==> src/rtl/spi_master_rw.sv <==
// Parametrised SPI master: configurable width, divider, CS count and mode.
// Chip select can be held across words and released explicitly when idle.
module spi_master_rw #(
  parameter int WIDTH = 8,
  parameter int NCS   = 1,
  parameter int DIV   = 2,
  parameter bit CPOL  = 1'b0,
  parameter bit CPHA  = 1'b0,
  localparam int CSW  = (NCS > 1) ? $clog2(NCS) : 1
) (
  input  logic             clock,
  input  logic             reset,
  input  logic             write,
  input  logic [WIDTH:0]   din,
  input  logic [CSW-1:0]   cs_sel,
  input  logic             cs_release,
  output logic [WIDTH-1:0] dout,
  output logic             busy,
  output logic             done,
  output logic [NCS-1:0]   cs,
  output logic             sck,
  output logic             mosi,
  input  logic             miso
);

  localparam int EW = $clog2(2 * WIDTH) + 1;
  localparam logic [7:0]    CMAX   = 8'(DIV - 1);
  localparam logic [EW-1:0] EMAX   = EW'(2 * WIDTH - 1);
  localparam logic [NCS-1:0] CS_OFF = '1;

  typedef enum logic [1:0] {IDLE, SETUP, SHIFT, HOLD} state_t;

  state_t           state, state_nx;
  logic             start_q;
  logic             hold_q;
  logic [CSW-1:0]   sel_q;
  logic [WIDTH-1:0] tx_q;
  logic [WIDTH-1:0] rx_q;
  logic [7:0]       cnt_q;
  logic [EW-1:0]    edge_q;
  logic             tick;
  logic             last_edge;
  logic             lead;
  logic             accept;
  logic             finish;
  logic             launch;

  // Out-of-range selects shift the zero away, leaving every CS high.
  function automatic logic [NCS-1:0] sel_cs(input logic [CSW-1:0] s);
    return ~(NCS'(1) << s);
  endfunction

  always_ff @(posedge clock or posedge reset) begin
    if (reset) state <= IDLE;
    else       state <= state_nx;
  end

  always_comb begin
    state_nx = state;
    unique case (state)
      IDLE:  if (start_q) state_nx = SETUP;
      SETUP: if (tick) state_nx = SHIFT;
      SHIFT: if (tick && last_edge) state_nx = HOLD;
      HOLD:  if (tick) state_nx = IDLE;
    endcase
  end

  always_comb begin
    busy      = (state != IDLE);
    tick      = (cnt_q == CMAX);
    last_edge = (edge_q == EMAX);
    lead      = ~edge_q[0];
    accept    = write && (state == IDLE) && !start_q;
    launch    = (state == IDLE) && start_q;
    finish    = (state == HOLD) && tick;
  end

  always_ff @(posedge clock or posedge reset) begin
    if (reset) begin
      start_q <= 1'b0;
      hold_q  <= 1'b0;
      sel_q   <= '0;
      tx_q    <= '0;
      rx_q    <= '0;
      cnt_q   <= '0;
      edge_q  <= '0;
      cs      <= CS_OFF;
      sck     <= CPOL;
      mosi    <= 1'b0;
      done    <= 1'b0;
      dout    <= '0;
    end else begin
      done <= finish;

      if (state == IDLE || tick) cnt_q <= '0;
      else                       cnt_q <= cnt_q + 8'd1;

      // A write in the same cycle as cs_release takes priority.
      if (accept) begin
        start_q <= 1'b1;
        tx_q    <= din[WIDTH-1:0];
        sel_q   <= cs_sel;
        hold_q  <= din[WIDTH];
      end else if (cs_release && state == IDLE && !start_q) begin
        cs     <= CS_OFF;
        hold_q <= 1'b0;
      end

      if (launch) begin
        start_q <= 1'b0;
        cs      <= sel_cs(sel_q);
        rx_q    <= '0;
        edge_q  <= '0;
        if (!CPHA) begin
          mosi <= tx_q[WIDTH-1];
          tx_q <= tx_q << 1;
        end
      end

      if (state == SHIFT && tick) begin
        sck    <= ~sck;
        edge_q <= edge_q + 1'b1;
        if (lead) begin
          if (CPHA) begin
            mosi <= tx_q[WIDTH-1];
            tx_q <= tx_q << 1;
          end else begin
            rx_q <= (rx_q << 1) | WIDTH'(miso);
          end
        end else begin
          if (CPHA) begin
            rx_q <= (rx_q << 1) | WIDTH'(miso);
          end else if (!last_edge) begin
            mosi <= tx_q[WIDTH-1];
            tx_q <= tx_q << 1;
          end
        end
      end

      if (finish) begin
        dout <= rx_q;
        if (!hold_q) cs <= CS_OFF;
      end
    end
  end

endmodule

==> config.mk <==
export PLATFORM = asap7
export DESIGN_NAME = spi_master_rw
export DESIGN_NICKNAME = d
export VERILOG_FILES = /design/src/rtl/spi_master_rw.sv
export SDC_FILE = /design/constraint.sdc
export NUM_CORES = 1
export LEC_CHECK = 0
export BUFFER_PORTS_ARGS = -buffer_cell BUFx2_ASAP7_75t_R
export CELL_PAD_IN_SITES_DETAIL_PLACEMENT = 1
export CELL_PAD_IN_SITES_GLOBAL_PLACEMENT = 2
export CORE_ASPECT_RATIO = 0.75
export CORE_MARGIN = 1
export CORE_UTILIZATION = 36
export CORNER = BC
export CTS_CLUSTER_DIAMETER = 25
export DETAILED_ROUTE_END_ITERATION = 16
export GPL_TIMING_DRIVEN = 0
export PLACE_DENSITY_LB_ADDON = 0.3
export SETUP_SLACK_MARGIN = 30.0
export SLEW_MARGIN = 0
export SYNTH_ARGS = -nofsm -noshare
export SYNTH_HDL_FRONTEND = slang
export SYNTH_SLANG_ARGS = --single-unit
export TNS_END_PERCENT = 1
==> constraint.sdc <==
# times in ps, capacitances in fF
create_clock -name clock -period 190 [get_ports clock]
set_input_delay 9.5 -clock clock [delete_from_list [all_inputs] [get_ports clock]]
set_output_delay 9.5 -clock clock [all_outputs]
set_load 2 [all_outputs]
Word level (Yosys, flattened, before mapping)
Index checks and enable logic that the tools add are counted.
{"block": "word_totals", "regBits": 46, "out_inout_bits": 13, "word_cells": 73}
{"block": "classes", "n_addsub": 2, "n_eq_ne": 9, "shifts": 1, "mux": 29, "bitwise_logic": 3, "n_reduce_logical": 16}
{"cell": "$mux 8", "count": 9}
{"cell": "$mux 1", "count": 13}
{"cell": "$mux 5", "count": 2}
{"cell": "$add 8x1->8 const B", "count": 1}
{"cell": "$eq 8x1->1 const B", "count": 1}
{"cell": "$logic_and 1x1->1", "count": 8}
{"cell": "$mux 2", "count": 4}
{"cell": "$ne 2x2->1 const B", "count": 4}
{"cell": "$or 8x1->8", "count": 1}
{"cell": "$pmux 2 s4", "count": 1}
{"cell": "$reduce_bool 2->1", "count": 4}
{"cell": "$add 5x1->5 const B", "count": 1}
{"cell": "$eq 5x4->1 const B", "count": 1}
{"cell": "$eq 2x2->1 const B", "count": 2}
{"cell": "$reduce_and 4->1", "count": 1}
{"cell": "$eq 2x1->1 const B", "count": 1}
{"cell": "$logic_not 2->1", "count": 1}
{"cell": "$not 1->1", "count": 2}
{"cell": "$logic_not 1->1", "count": 1}
{"cell": "$logic_or 1x1->1", "count": 1}
{"cell": "$shl 1x1->1 const A", "count": 1}

Longest topological paths before layout
Gate-level depths: netlist of run 1.
{"block": "logic_depth", "ltp_word": 8, "mapped_depth": 8, "ltp_nobuf": 5}

Worst setup path after synthesis of run 1
OpenSTA, ideal clock, no wires.
{"block": "synth_timing", "path_type": "register to register", "from": "register cnt_q[2]", "to": "register tx_q[2]", "setup_ps": 14.6, "arrival_ps": 181.5, "path_slack_ps": -6.2, "stages_incl_launch_ff": 7, "n_path_buf": 2, "period_less_slack_ps": 196.2, "path_cell_list": "DFFASRHQNx1 AND4x1 AND5x2 AO33x2 BUFx6f BUFx12f OA21x2"}
{"block": "synth_between", "elab_chain_cells": 3}
{"item": "start, declared", "line_no": "39", "source": "logic [7:0] cnt_q;"}
{"item": "start signal, assigned", "line_no": "96", "source": "else cnt_q <= cnt_q + 8'd1;"}
{"item": "$eq 8x1->1", "line_no": "70", "source": "tick = (cnt_q == CMAX);"}
{"item": "$logic_and 1x1->1", "line_no": "120", "source": "if (state == SHIFT && tick) begin"}
{"item": "$mux 8", "line_no": "120"}
{"item": "end signal, assigned", "line_no": "116", "source": "tx_q <= tx_q << 1;"}
{"item": "end signal, assigned", "line_no": "126", "source": "tx_q <= tx_q << 1;"}
{"item": "end signal, assigned", "line_no": "135", "source": "tx_q <= tx_q << 1;"}
{"item": "end, declared", "line_no": "37", "source": "logic [WIDTH-1:0] tx_q;"}
Every way passes these cells.
A chain may end at the register's enable or synchronous reset.

Worst setup path after layout of run 1
{"block": "layout_timing", "from": "register cnt_q[3]", "to": "register tx_q[4]"}
Same word-level chain as after synthesis.

==> metrics.md, run 1 <==
| Metric | Value |
|---|---|
| Result of the run | complete, but fails checks |
| Violations in the final reports | negative setup slack |
| Worst EP required | 220 ps |
| Final hold violation count | 0 |
| Number of nets with antenna violations after detailed routing | 0 |
| Max Slew Vio Count | 0 |
| Post-CTS clock slew at the launch and capture registers of the worst setup and hold paths | 21 ps |
| Power density normalized to cell area | 40800 nW/um^2 |
| Number of inserted filler cells in the final layout | 625 |
| Yosys warnings | 1 |
| Root buffer selected by CTS | BUFx4_ASAP7_75t_R |
| Unrepaired setup endpoints after global routing | yes |
| Hold WS | 3.20 ps |
| Via/cell ratio | 5.96 |
| Post-synthesis to final-layout area growth | 32.2% |
| Final routed wirelength across all metal layers | 669 microns |
| Number of buffer cells added on primary ports | 27 |
| GRT Util Overall | 6.29% |
| Mapped Area | 33.9 sq um |
| Average wire per standard cell | 1.67 microns |
| Ratio of cells with drive above 1 in the final layout | 39.0% |
| Finished Core Util | 49.7% |
| Count of unresolved DRC violations after routing | 0 |
| Final min period | 191 ps |
| Synthesized area divided by synthesized cell count | 0.153 sq um |
| Worst relative slew slack | 69.6% |
| Number of endpoints failing setup at the final stage | 4 |
| Cells after synthesis | 222 |
| Delay-heaviest family, CP | flip-flops |
| WL M4 | 29 microns |
| Die footprint | 137 sq um |
| Area taken by multi-input logic gates | 14.6 sq um |
| Delay of the slowest cell on the worst path | 54 ps |
| Y dimension of the die | 10.4 microns |
| Routability cong. | 0.523 |
| Reg2Reg Setup Slack | -1 ps |
| First-pass iteration count of the detailed router | 2 |
| Kind of start point of the critical path | flip-flop |
| Max-cap viol count | 0 |
| Area of all sequential standard cells | 17.4 sq um |
| Largest fanout of any net on the critical path | 10 |
| Clk Latency, worst-skew pair | 44 ps |
| Setup slack of the critical path after layout | -1.09 ps |
| Chip width | 13.2 microns |
| Number of rows created at floorplan | 30 |
| Largest vdd supply drop | 0.0116 V |
| Register bit count reported by yosys | 46 |
| Initial cell density of the core | 37.6% |
| Routed via count | 2388 |
| Worst path slowest cell | DFFASRHQNx1_ASAP7_75t_R |
| Starting DRT DRC Count | 42 |
| CTS tree | built |
| Nets@finish | 355 |
| Count of cell types in the netlist | 33 |
| Maximum clock frequency | 5.23 GHz |
| Maximum number of pins on one net before global-route repair | 18 |
| CP Cell Sequence | AND4x1 > AND5x2 > AO33x2 > BUFx6f > BUFx12f > OA21x2 |
| Leakage | 23.6 nW |
| Category of the critical setup timing path | reg2reg |
| Routed length on M2 | 296 microns |
| N_diodes | 0 |
| Sequential share of the synthesized area | 51.5% |
| Maximum clock path buffer count | 2 |
| Estimated wirelength of the detail-placed design | 460 microns |
| Type of the tightest min-delay check | in2reg |
| Ports | 28 |
| CTS sink cnt | 46 |
| GR Overflow Total | 0 |
| Endpoint type of the worst setup path | flip-flop |
| Critical path arrival | 221 ps |
| CTS buffer count | 5 |
| Number of global-route vias before repair | 2419 |
| Buffering stage count on the worst path with inverters included | 2 |
| First-pass GRT wire length | 1.14 mm |
| Area of the core | 90.1 sq um |
| Htree depth | 2 |
| Least-Margin Pin Slew | 97.3 ps |
| Period utilisation layout | 101% |
| M3 WL post-DR | 316 microns |
| Clock Skew | 3.52 ps |
-- cell families (layout without fill, tap and decap cells) --
kind of cell           count (synthesis)  after routing  share of synthesized area, %
AND/OR/NAND/NOR                       84             84                          24.4
AO/OA/AOI/OAI                         53             53                          16.0
flip-flops                            46             46                          51.5
buffers and inverters                 35            109                          6.59
XOR/XNOR                               3              3                          1.42
other                                  1             46                         0.129
-- power breakdown --
part	switching [mW]	total [mW]	internal, mW	leakage, nW
registers	0.102	0.626	0.525	5.09
clock network	0.124	0.217	0.0927	0.631
logic	0.450	0.981	0.532	17.9
total	0.675	1.82	1.15	23.6
-- layout make-up --
cell class / instances / share of cell area [%]
Tap cell: 60 / 3.91
Multi-Input combinational cell: 140 / 32.7
Buffer: 9 / 3.06
Sequential cell: 46 / 39.0
Inverter: 26 / 2.57
Clock buffer: 6 / 1.53
Clock inverter: 2 / 0.326
Tie cell: 46 / 4.50
Timing Repair Buffer: 66 / 12.4
-- layout by cell type (no fill, tap or decap), drive strengths merged --
master     count
AO32           1
DFFASRHQN     46
AO21          18
AND5           2
XNOR2          1
AND2           8
NAND2         25
OR2            4
BUF           81
OA211          3
AO33           1
TIEHI         46
AND3          11
OR4            4
OA21          20
NOR2          12
OR3           12
NAND3          1
NOR3           1
OR5            1
XOR2           2
INV           28
AND4           3
OAI21         10
-- final timing paths --
path,from,end,cells after the start
worst min-delay path,miso,rx_q[0],4
max in group asynchronous,reset,tx_q[3],6
worst max register to register,cnt_q[3],tx_q[4],6
worst min register to register,rx_q[0],rx_q[1],1
min in group asynchronous,reset,done,4
worst max-delay path,cnt_q[3],tx_q[4],6
-- per-stage QoR --
step           total power, mW  TNS [ps]  area, sq um  setup slack [ps]  instances
3_3_place_gp              1.47      -212         39.6             -10.7        354
3_5_place_dp              1.48      -248         40.0             -11.6        356
5_1_grt                   1.89     -36.7         44.7             -5.09        401
6_report                  1.82     -2.15         44.7             -1.09        401
4_1_cts                   1.80         0         44.3              1.65        401
2_1_floorplan             1.34  -0.00701         35.9          -0.00701        267
-- registers in the layout, indices dropped and copies added, names as in the netlist --
name,cells
hold_q,1
dout,8
sel_q,1
start_q,1
cs,1
tx_q,8
state,2
done,1
cnt_q,8
edge_q,5
rx_q,8
mosi,1
sck,1
-- worst reg2reg max path, stage by stage (launching register included) --
cell                     delay (ps)
DFFASRHQNx1_ASAP7_75t_R          54
AND4x1_ASAP7_75t_R               28
AND5x2_ASAP7_75t_R               25
AO33x2_ASAP7_75t_R               24
BUFx6f_ASAP7_75t_R               16
BUFx12f_ASAP7_75t_R              16
OA21x2_ASAP7_75t_R               16
-- per-layer routing --
| layer | vias up | track usage (%) | share of wire (%) |
|---|---|---|---|
| M6 | 0 | 0 | 0 |
| M7 | - | 0 | 0 |
| M4 | 28 | 1.43 | 4.3 |
| M1 | 927 | - | - |
| M3 | 83 | 12.0 | 47 |
| M2 | 1350 | 15.1 | 44 |
| M5 | 0 | 2.30 | 4.2 |
-- cells in the mapped netlist, drive strengths merged --
| master | instances | area, sq um |
|---|---|---|
| NOR3 | 1 | 0.160 |
| AO32 | 1 | 0.117 |
| OR4 | 4 | 0.408 |
| DFFASRHQN | 46 | 17.4 |
| AND4 | 3 | 0.321 |
| OAI21 | 10 | 1.17 |
| AND3 | 11 | 0.962 |
| OA211 | 3 | 0.350 |
| XNOR2 | 1 | 0.160 |
| NOR2 | 12 | 1.05 |
| OR3 | 12 | 1.05 |
| OA21 | 20 | 2.04 |
| AND2 | 8 | 0.816 |
| AO33 | 1 | 0.146 |
| NAND2 | 25 | 2.25 |
| BUF | 9 | 1.09 |
| AO21 | 18 | 1.59 |
| OR2 | 4 | 0.379 |
| XOR2 | 2 | 0.321 |
| NAND3 | 1 | 0.160 |
| OR5 | 1 | 0.117 |
| INV | 26 | 1.14 |
| AND5 | 2 | 0.583 |
| TIEHI | 1 | 0.0437 |
-- repair_timing --
item / CTS / global route
setup buffers: 19 / 0
gates resized for setup: 4 / 10
endpoints found under the setup margin: 41 / 42
hold endpoints to repair: 24 / 0
hold buffers: 18 / 0
pin swaps: 4 / 28
(Power assumes the default switching activity.)
==> run 2, diff against run 1 <==
--- a/config.mk
+++ b/config.mk
@@ -15,7 +15,7 @@
 export CTS_CLUSTER_DIAMETER = 25
 export DETAILED_ROUTE_END_ITERATION = 16
 export GPL_TIMING_DRIVEN = 0
-export PLACE_DENSITY_LB_ADDON = 0.3
+export PLACE_DENSITY = 0.87
 export SETUP_SLACK_MARGIN = 30.0
 export SLEW_MARGIN = 0
 export SYNTH_ARGS = -nofsm -noshare
==> run 2 against run 1 <==
  * The flow now finishes without violations
  * Sequential power hardly changed
  * Die area stayed put
  * Worst hold slack worse by 1.9 ps
  * Clock power is 12% higher
  * Final area is 0.88% higher
  * Largest cell class unchanged
==> metrics.md, run 2 (synthesized netlist as in run 1, its figures left out) <==
| Metric | Value |
|---|---|
| Result of the run | finished, final reports clean |
| CTS tree | built |
| Nets@finish | 359 (+1.1%) |
| Chip width | 13.2 microns (unchanged) |
| Number of inserted filler cells in the final layout | 596 (-4.6%) |
| Routability cong. | 0.532 (+1.9%) |
| CTS sink cnt | 46 (unchanged) |
| Final cell count without fillers | 405 (+1.0%) |
| Routed length on M2 | 280 microns (-5.4%) |
| Type of the tightest min-delay check | in2async |
| M3 WL post-DR | 308 microns (-2.5%) |
| Number of rows created at floorplan | 30 (unchanged) |
| Worst EP required | 221 ps (about the same) |
| Clk Latency, worst-skew pair | 43 ps (about the same) |
| CTS buffer count | 5 (unchanged) |
| Area of the core | 90.1 sq um (unchanged) |
| Maximum clock path buffer count | 2 (unchanged) |
| Count of unresolved DRC violations after routing | 0 (unchanged) |
| Leakage | 24.1 nW (+2.0%) |
| Starting DRT DRC Count | 51 (+21%) |
| Max Slew Vio Count | 0 (unchanged) |
| Number of endpoints failing setup at the final stage | 0 (-4) |
| Final min period | 189 ps (-1.78 ps) |
| Final routed wirelength across all metal layers | 651 microns (-2.7%) |
| Total chip power | 1.86 mW (+1.7%) |
| Largest fanout of any net on the critical path | 10 (unchanged) |
| Clock Skew | 3.15 ps (-0.375 ps) |
| Commonest non-fill, non-tap cells in the layout | BUFx2_ASAP7_75t_R, DFFASRHQNx1_ASAP7_75t_R, TIEHIx1_ASAP7_75t_R |
| Ratio of cells with drive above 1 in the final layout | 38.6% (-0.45 points) |
| Die footprint | 137 sq um (unchanged) |
| Ports | 28 (unchanged) |
| GRT Util Overall | 5.96% (-0.33 points) |
| Power density normalized to cell area | 41100 nW/um^2 (+0.83%) |
| Routed via count | 2390 (+0.084%) |
| First-pass iteration count of the detailed router | 2 (unchanged) |
| Maximum clock frequency | 5.28 GHz (+0.94%) |
| GR Overflow Total | 0 (unchanged) |
| Period utilisation layout | 99.6% (-0.94 points) |
| Estimated wirelength of the detail-placed design | 432 microns (-6.1%) |
| Critical path arrival | 220 ps (about the same) |
| Area taken by multi-input logic gates | 14.5 sq um (-0.90%) |
| Maximum number of pins on one net before global-route repair | 47 (+29) |
| Largest vdd supply drop | 0.0113 V (-3.2%) |
| Endpoint type of the worst setup path | flip-flop |
| Number of global-route vias before repair | 2322 (-4.0%) |
| Category of the critical setup timing path | reg2reg |
| Initial cell density of the core | 37.6% (unchanged) |
| WL M4 | 31 microns (+6.9%) |
| Root buffer selected by CTS | BUFx4_ASAP7_75t_R |
| Post-CTS clock slew at the launch and capture registers of the worst setup and hold paths | 20 ps (about the same) |
| Unrepaired setup endpoints after global routing | yes |
| Number of buffer cells added on primary ports | 27 (unchanged) |
| N_diodes | 0 (unchanged) |
| Average wire per standard cell | 1.61 microns (-3.7%) |
| Least-Margin Pin Slew | 68.3 ps (-29.0 ps) |
| Via/cell ratio | 5.90 (-0.90%) |
| Post-synthesis to final-layout area growth | 33.3% |
| Htree depth | 2 (unchanged) |
| Final hold violation count | 0 (unchanged) |
| Top Layer Used | M5 |
| Max-cap viol count | 0 (unchanged) |
| First-pass GRT wire length | 1.07 mm (-5.6%) |
| Area of all sequential standard cells | 17.4 sq um (unchanged) |
| Placed cell count | 354 (-0.56%) |
| Worst relative slew slack | 78.7% (+9.1 points) |
| Y dimension of the die | 10.4 microns (unchanged) |
| Number of nets with antenna violations after detailed routing | 0 (unchanged) |
| Kind of start point of the critical path | flip-flop |
-- run 2: layout make-up --
cell class / count / area share (%)
clock buffer: 8 / 2.20
timing repair buffer: 70 / 13.4
tie: 46 / 4.46
inverter: 26 / 2.52
tap: 60 / 3.88
multi-input combinational: 140 / 32.1
buffer: 9 / 2.75
sequential: 46 / 38.6
-- run 2: timing repair --
| action | 4_1_cts | 5_1_grt |
|---|---|---|
| setup buffers | 20 | 3 |
| setup endpoints to repair | 41 | 40 |
| endpoints found under the hold margin | 11 | 6 |
| hold buffers | 16 | 2 |
| resized for setup | 9 | 1 |
| pin swaps | 35 | 25 |
-- run 2: routing by layer --
| metal | vias up | track usage [%] |
|---|---|---|
| M1 | 935 | - |
| M2 | 1344 | 14.1 |
| M3 | 84 | 11.4 |
| M4 | 27 | 1.40 |
| M5 | 0 | 2.30 |
| M6 | 0 | 0 |
| M7 | - | 0 |
-- run 2: through the flow --
stage | setup slack, ps | util [%] | setup TNS [ps] | hold WS (ps) | cell area (sq um)
after detailed placement | -12.0 | 43.9 | -216 | 27.0 | 39.6
after CTS | -1.91 | 49.0 | -3.25 | 3.08 | 44.1
final | 0.692 | 50.1 | 0 | 1.29 | 45.1
after floorplan | -0.00701 | - | -0.00701 | 14.0 | 35.9
after global placement | -9.26 | 43.9 | -181 | 27.1 | 39.6
after global routing | -3.87 | 50.1 | -30.2 | 1.90 | 45.1
-- run 2: where the power goes --
part | internal (mW) | switching [mW]
clock | 0.129 | 0.115
sequential | 0.525 | 0.0977
combinational | 0.542 | 0.447
total | 1.20 | 0.660
-- run 2: worst max-delay path: stages (launching register included) --
cell and delay [ps]:
DFFASRHQNx1_ASAP7_75t_R 54, AND4x1_ASAP7_75t_R 21, AND5x2_ASAP7_75t_R 17, AO33x2_ASAP7_75t_R 29, BUFx6f_ASAP7_75t_R 16, BUFx12f_ASAP7_75t_R 14, NAND2x1_ASAP7_75t_R 8, OA21x2_ASAP7_75t_R 16
-- run 2: path summary, 6_finish.rpt --
kind                            slack (ps)      end  startpoint  cells after the start
worst max-delay path                   0.7  tx_q[1]    cnt_q[3]                      7
worst min-delay path                     1  dout[6]       reset                      4
worst max register to register         0.7  tx_q[1]    cnt_q[3]                      7
worst min register to register          38  rx_q[1]     rx_q[0]                      1
max in group asynchronous              135       cs       reset                      5
min in group clock                       4  tx_q[0]      din[0]                      5
==> run 3, diff against run 2 <==
--- a/config.mk
+++ b/config.mk
@@ -10,12 +10,13 @@
 export CELL_PAD_IN_SITES_GLOBAL_PLACEMENT = 2
 export CORE_ASPECT_RATIO = 0.75
 export CORE_MARGIN = 1
-export CORE_UTILIZATION = 36
+export CORE_UTILIZATION = 38
 export CORNER = BC
+export CTS_BUF_LIST = BUFx2_ASAP7_75t_R
 export CTS_CLUSTER_DIAMETER = 25
 export DETAILED_ROUTE_END_ITERATION = 16
 export GPL_TIMING_DRIVEN = 0
-export PLACE_DENSITY = 0.87
+export PLACE_DENSITY = 0.91
 export SETUP_SLACK_MARGIN = 30.0
 export SLEW_MARGIN = 0
 export SYNTH_ARGS = -nofsm -noshare
==> run 3 against run 2 <==
  * The run now ends with negative hold slack, negative setup slack unresolved
  * First-iteration DRC count fell by 7.8%
  * Largest cell class unchanged
  * Count of clock-buffer cells in the layout down 3
  * Cell count shrank 1.5%
  * Core utilization up 1.9 points
  * Sequential share of layout area increased by 0.83 points
  * Setup slack got worse by 3.7 ps
==> metrics.md, run 3 (synthesized netlist as in run 1, its figures left out) <==
| Metric | Value |
|---|---|
| Y dimension of the die | 10.2 microns (-2.2%) |
| CTS sink cnt | 46 (unchanged) |
| Total chip power | 1.77 mW (-4.6%) |
| Type of the tightest min-delay check | in2async |
| Placed cell count | 352 (-0.56%) |
| Max Slew Vio Count | 0 (unchanged) |
| NetSw | 0.673 mW (+2.0%) |
| Least-Margin Pin Slew | 112 ps (+43.3 ps) |
| Endpoint type of the worst setup path | flip-flop |
| Post-synthesis to final-layout area growth | 30.5% |
| Sequential share of power | 35.3% (+1.7 points) |
| Initial cell density of the core | 39.8% (+2.3 points) |
| CTS tree | built |
| Startpoint of the worst-slack reg-to-reg timing path | cnt_q[3] |
| Pint | 1.10 mW (-8.2%) |
| Worst Setup Slack post-DPL | -11.9 ps (+0.0449 ps) |
| Routability cong. | 0.538 (+0.96%) |
| Final std cell area, no fill | 44.2 sq um (-2.1%) |
| Area of the core | 85.0 sq um (-5.7%) |
| Number of nets with antenna violations after detailed routing | 0 (unchanged) |
| Average wire per standard cell | 1.64 microns (+2.0%) |
| Clk Latency, worst-skew pair | 41 ps (about the same) |
| Worst R2R Path Depth | 6 (-1) |
| Result of the run | complete, but fails checks |
| GR Overflow Total | 0 (unchanged) |
| Final cell count without fillers | 399 (-1.5%) |
| Ratio of cells with drive above 1 in the final layout | 38.7% (+0.16 points) |
| Hold WS | -1.36 ps (-2.65 ps) |
| Worst relative slew slack | 65.1% (-14 points) |
| Final min period | 193 ps (+3.73 ps) |
| Die footprint | 131 sq um (-4.4%) |
| Count of unresolved DRC violations after routing | 0 (unchanged) |
| Largest vdd supply drop | 0.0107 V (-5.1%) |
| Max-cap viol count | 0 (unchanged) |
| GRT Util Overall | 6.48% (+0.53 points) |
| Final routed wirelength across all metal layers | 654 microns (+0.46%) |
| Post-DP Area | 39.5 sq um (-0.15%) |
| Via/cell ratio | 5.92 (+0.36%) |
| Critical path startpoint | cnt_q[3] |
| Estimated wirelength of the detail-placed design | 434 microns (+0.44%) |
| Power density normalized to cell area | 40100 nW/um^2 (-2.6%) |
| Root buffer selected by CTS | BUFx2_ASAP7_75t_R |
| Setup slack of the critical path after layout | -3.03 ps (-3.73 ps) |
| Part of the total power dissipated in combinational logic | 55.2% (+1.9 points) |
| Finished Core Util | 52.0% (+1.9 points) |
| Number of rows created at floorplan | 29 (-3.3%) |
| Clock share of power | 9.4% (-3.7 points) |
| N_diodes | 0 (unchanged) |
| Chip width | 12.9 microns (-2.3%) |
| Post-CTS clock slew at the launch and capture registers of the worst setup and hold paths | 33 ps (+12 ps) |
| Critical path endpoint | tx_q[3] |
| Category of the critical setup timing path | reg2reg |
| Starting DRT DRC Count | 47 (-7.8%) |
| Largest fanout of any net on the critical path | 10 (unchanged) |
| Clock Skew | 4.80 ps (+1.65 ps) |
| Nets@finish | 355 (-1.1%) |
| Most common cell after layout, fill and taps aside | BUFx2_ASAP7_75t_R |
| Worst R2R End | tx_q[3] |
| First-pass iteration count of the detailed router | 4 (+2) |
| Critical path arrival | 221 ps (about the same) |
| CTS buffer count | 5 (unchanged) |
| Commonest non-fill, non-tap cells in the layout | BUFx2_ASAP7_75t_R, DFFASRHQNx1_ASAP7_75t_R, TIEHIx1_ASAP7_75t_R |
| Summed negative setup slack over all endpoints | -10.1 ps (-10.1 ps) |
| Final hold violation count | 4 (+4) |
| Unrepaired setup endpoints after global routing | yes |
| Number of global-route vias before repair | 2375 (+2.3%) |
| Reg2Reg Setup Slack | -3 ps (-4 ps) |
| Sw frac | 38.0% (+2.4 points) |
| Number of buffer cells added on primary ports | 27 (unchanged) |
| Maximum clock path buffer count | 2 (unchanged) |
| First-pass GRT wire length | 1.09 mm (+1.8%) |
| Worst EP required | 218 ps (-3 ps) |
| Number of endpoints failing setup at the final stage | 5 (+5) |
| Maximum number of pins on one net before global-route repair | 47 (unchanged) |
| Htree depth | 2 (unchanged) |
| Violations in the final reports | negative hold slack, negative setup slack |
| Routed via count | 2363 (-1.1%) |
| Leakage | 23.0 nW (-4.4%) |
| Kind of start point of the critical path | flip-flop |
| Ports | 28 (unchanged) |
| Period utilisation layout | 102% (+2.0 points) |
| Maximum clock frequency | 5.18 GHz (-1.9%) |
-- run 3: timing repair --
action                                  in CTS  in global routing
hold endpoints to repair                    11                 17
resized for setup                            5                  9
hold buffers                                16                  1
setup buffers                               19                  1
pin swaps                                    6                 22
endpoints found under the setup margin      41                 42
-- run 3: power by group through the flow --
stage | combinational, mW | sequential [mW] | clock, mW
finish | 0.978 | 0.626 | 0.167
global route | 1.02 | 0.636 | 0.177
CTS | 0.945 | 0.625 | 0.171
detailed placement | 0.831 | 0.643 | 0
global placement | 0.823 | 0.641 | 0
floorplan | 0.709 | 0.630 | 0
-- run 3: cell type report --
| type | count | area (sq um) |
|---|---|---|
| plain buffers | 9 | 1.28 |
| clock buffers | 5 | 0.365 |
| clock inverters | 3 | 0.204 |
| fillers | 589 | 40.8 |
| inverters | 26 | 1.17 |
| multi-input cells | 140 | 14.6 |
| flip-flops and latches | 46 | 17.4 |
| well taps | 58 | 1.69 |
| tie cells | 46 | 2.01 |
| repair buffers | 66 | 5.45 |
-- run 3: critical path: stages, from the launching register on --
cell,delay [ps]
DFFASRHQNx1_ASAP7_75t_R,56
AND4x1_ASAP7_75t_R,26
AND5x2_ASAP7_75t_R,25
AO33x2_ASAP7_75t_R,24
BUFx6f_ASAP7_75t_R,15
BUFx12f_ASAP7_75t_R,14
OA21x2_ASAP7_75t_R,16
-- run 3: routing by layer --
metal	global-route usage (%)	vias to the layer above	routed length, microns
M7	0	-	0
M6	0	0	0
M5	2.51	0	34
M4	1.50	29	32
M3	12.7	82	314
M2	15.1	1325	273
M1	-	927	-
-- run 3: worst min path at each step --
stage | from | depth (start not counted) | end
global placement | din[8] | 2 | hold_q
CTS | din[0] | 5 | tx_q[0]
detailed placement | miso | 2 | rx_q[0]
global route | reset | 3 | tx_q[6]
finish | reset | 3 | tx_q[5]
floorplan | write | 1 | hold_q
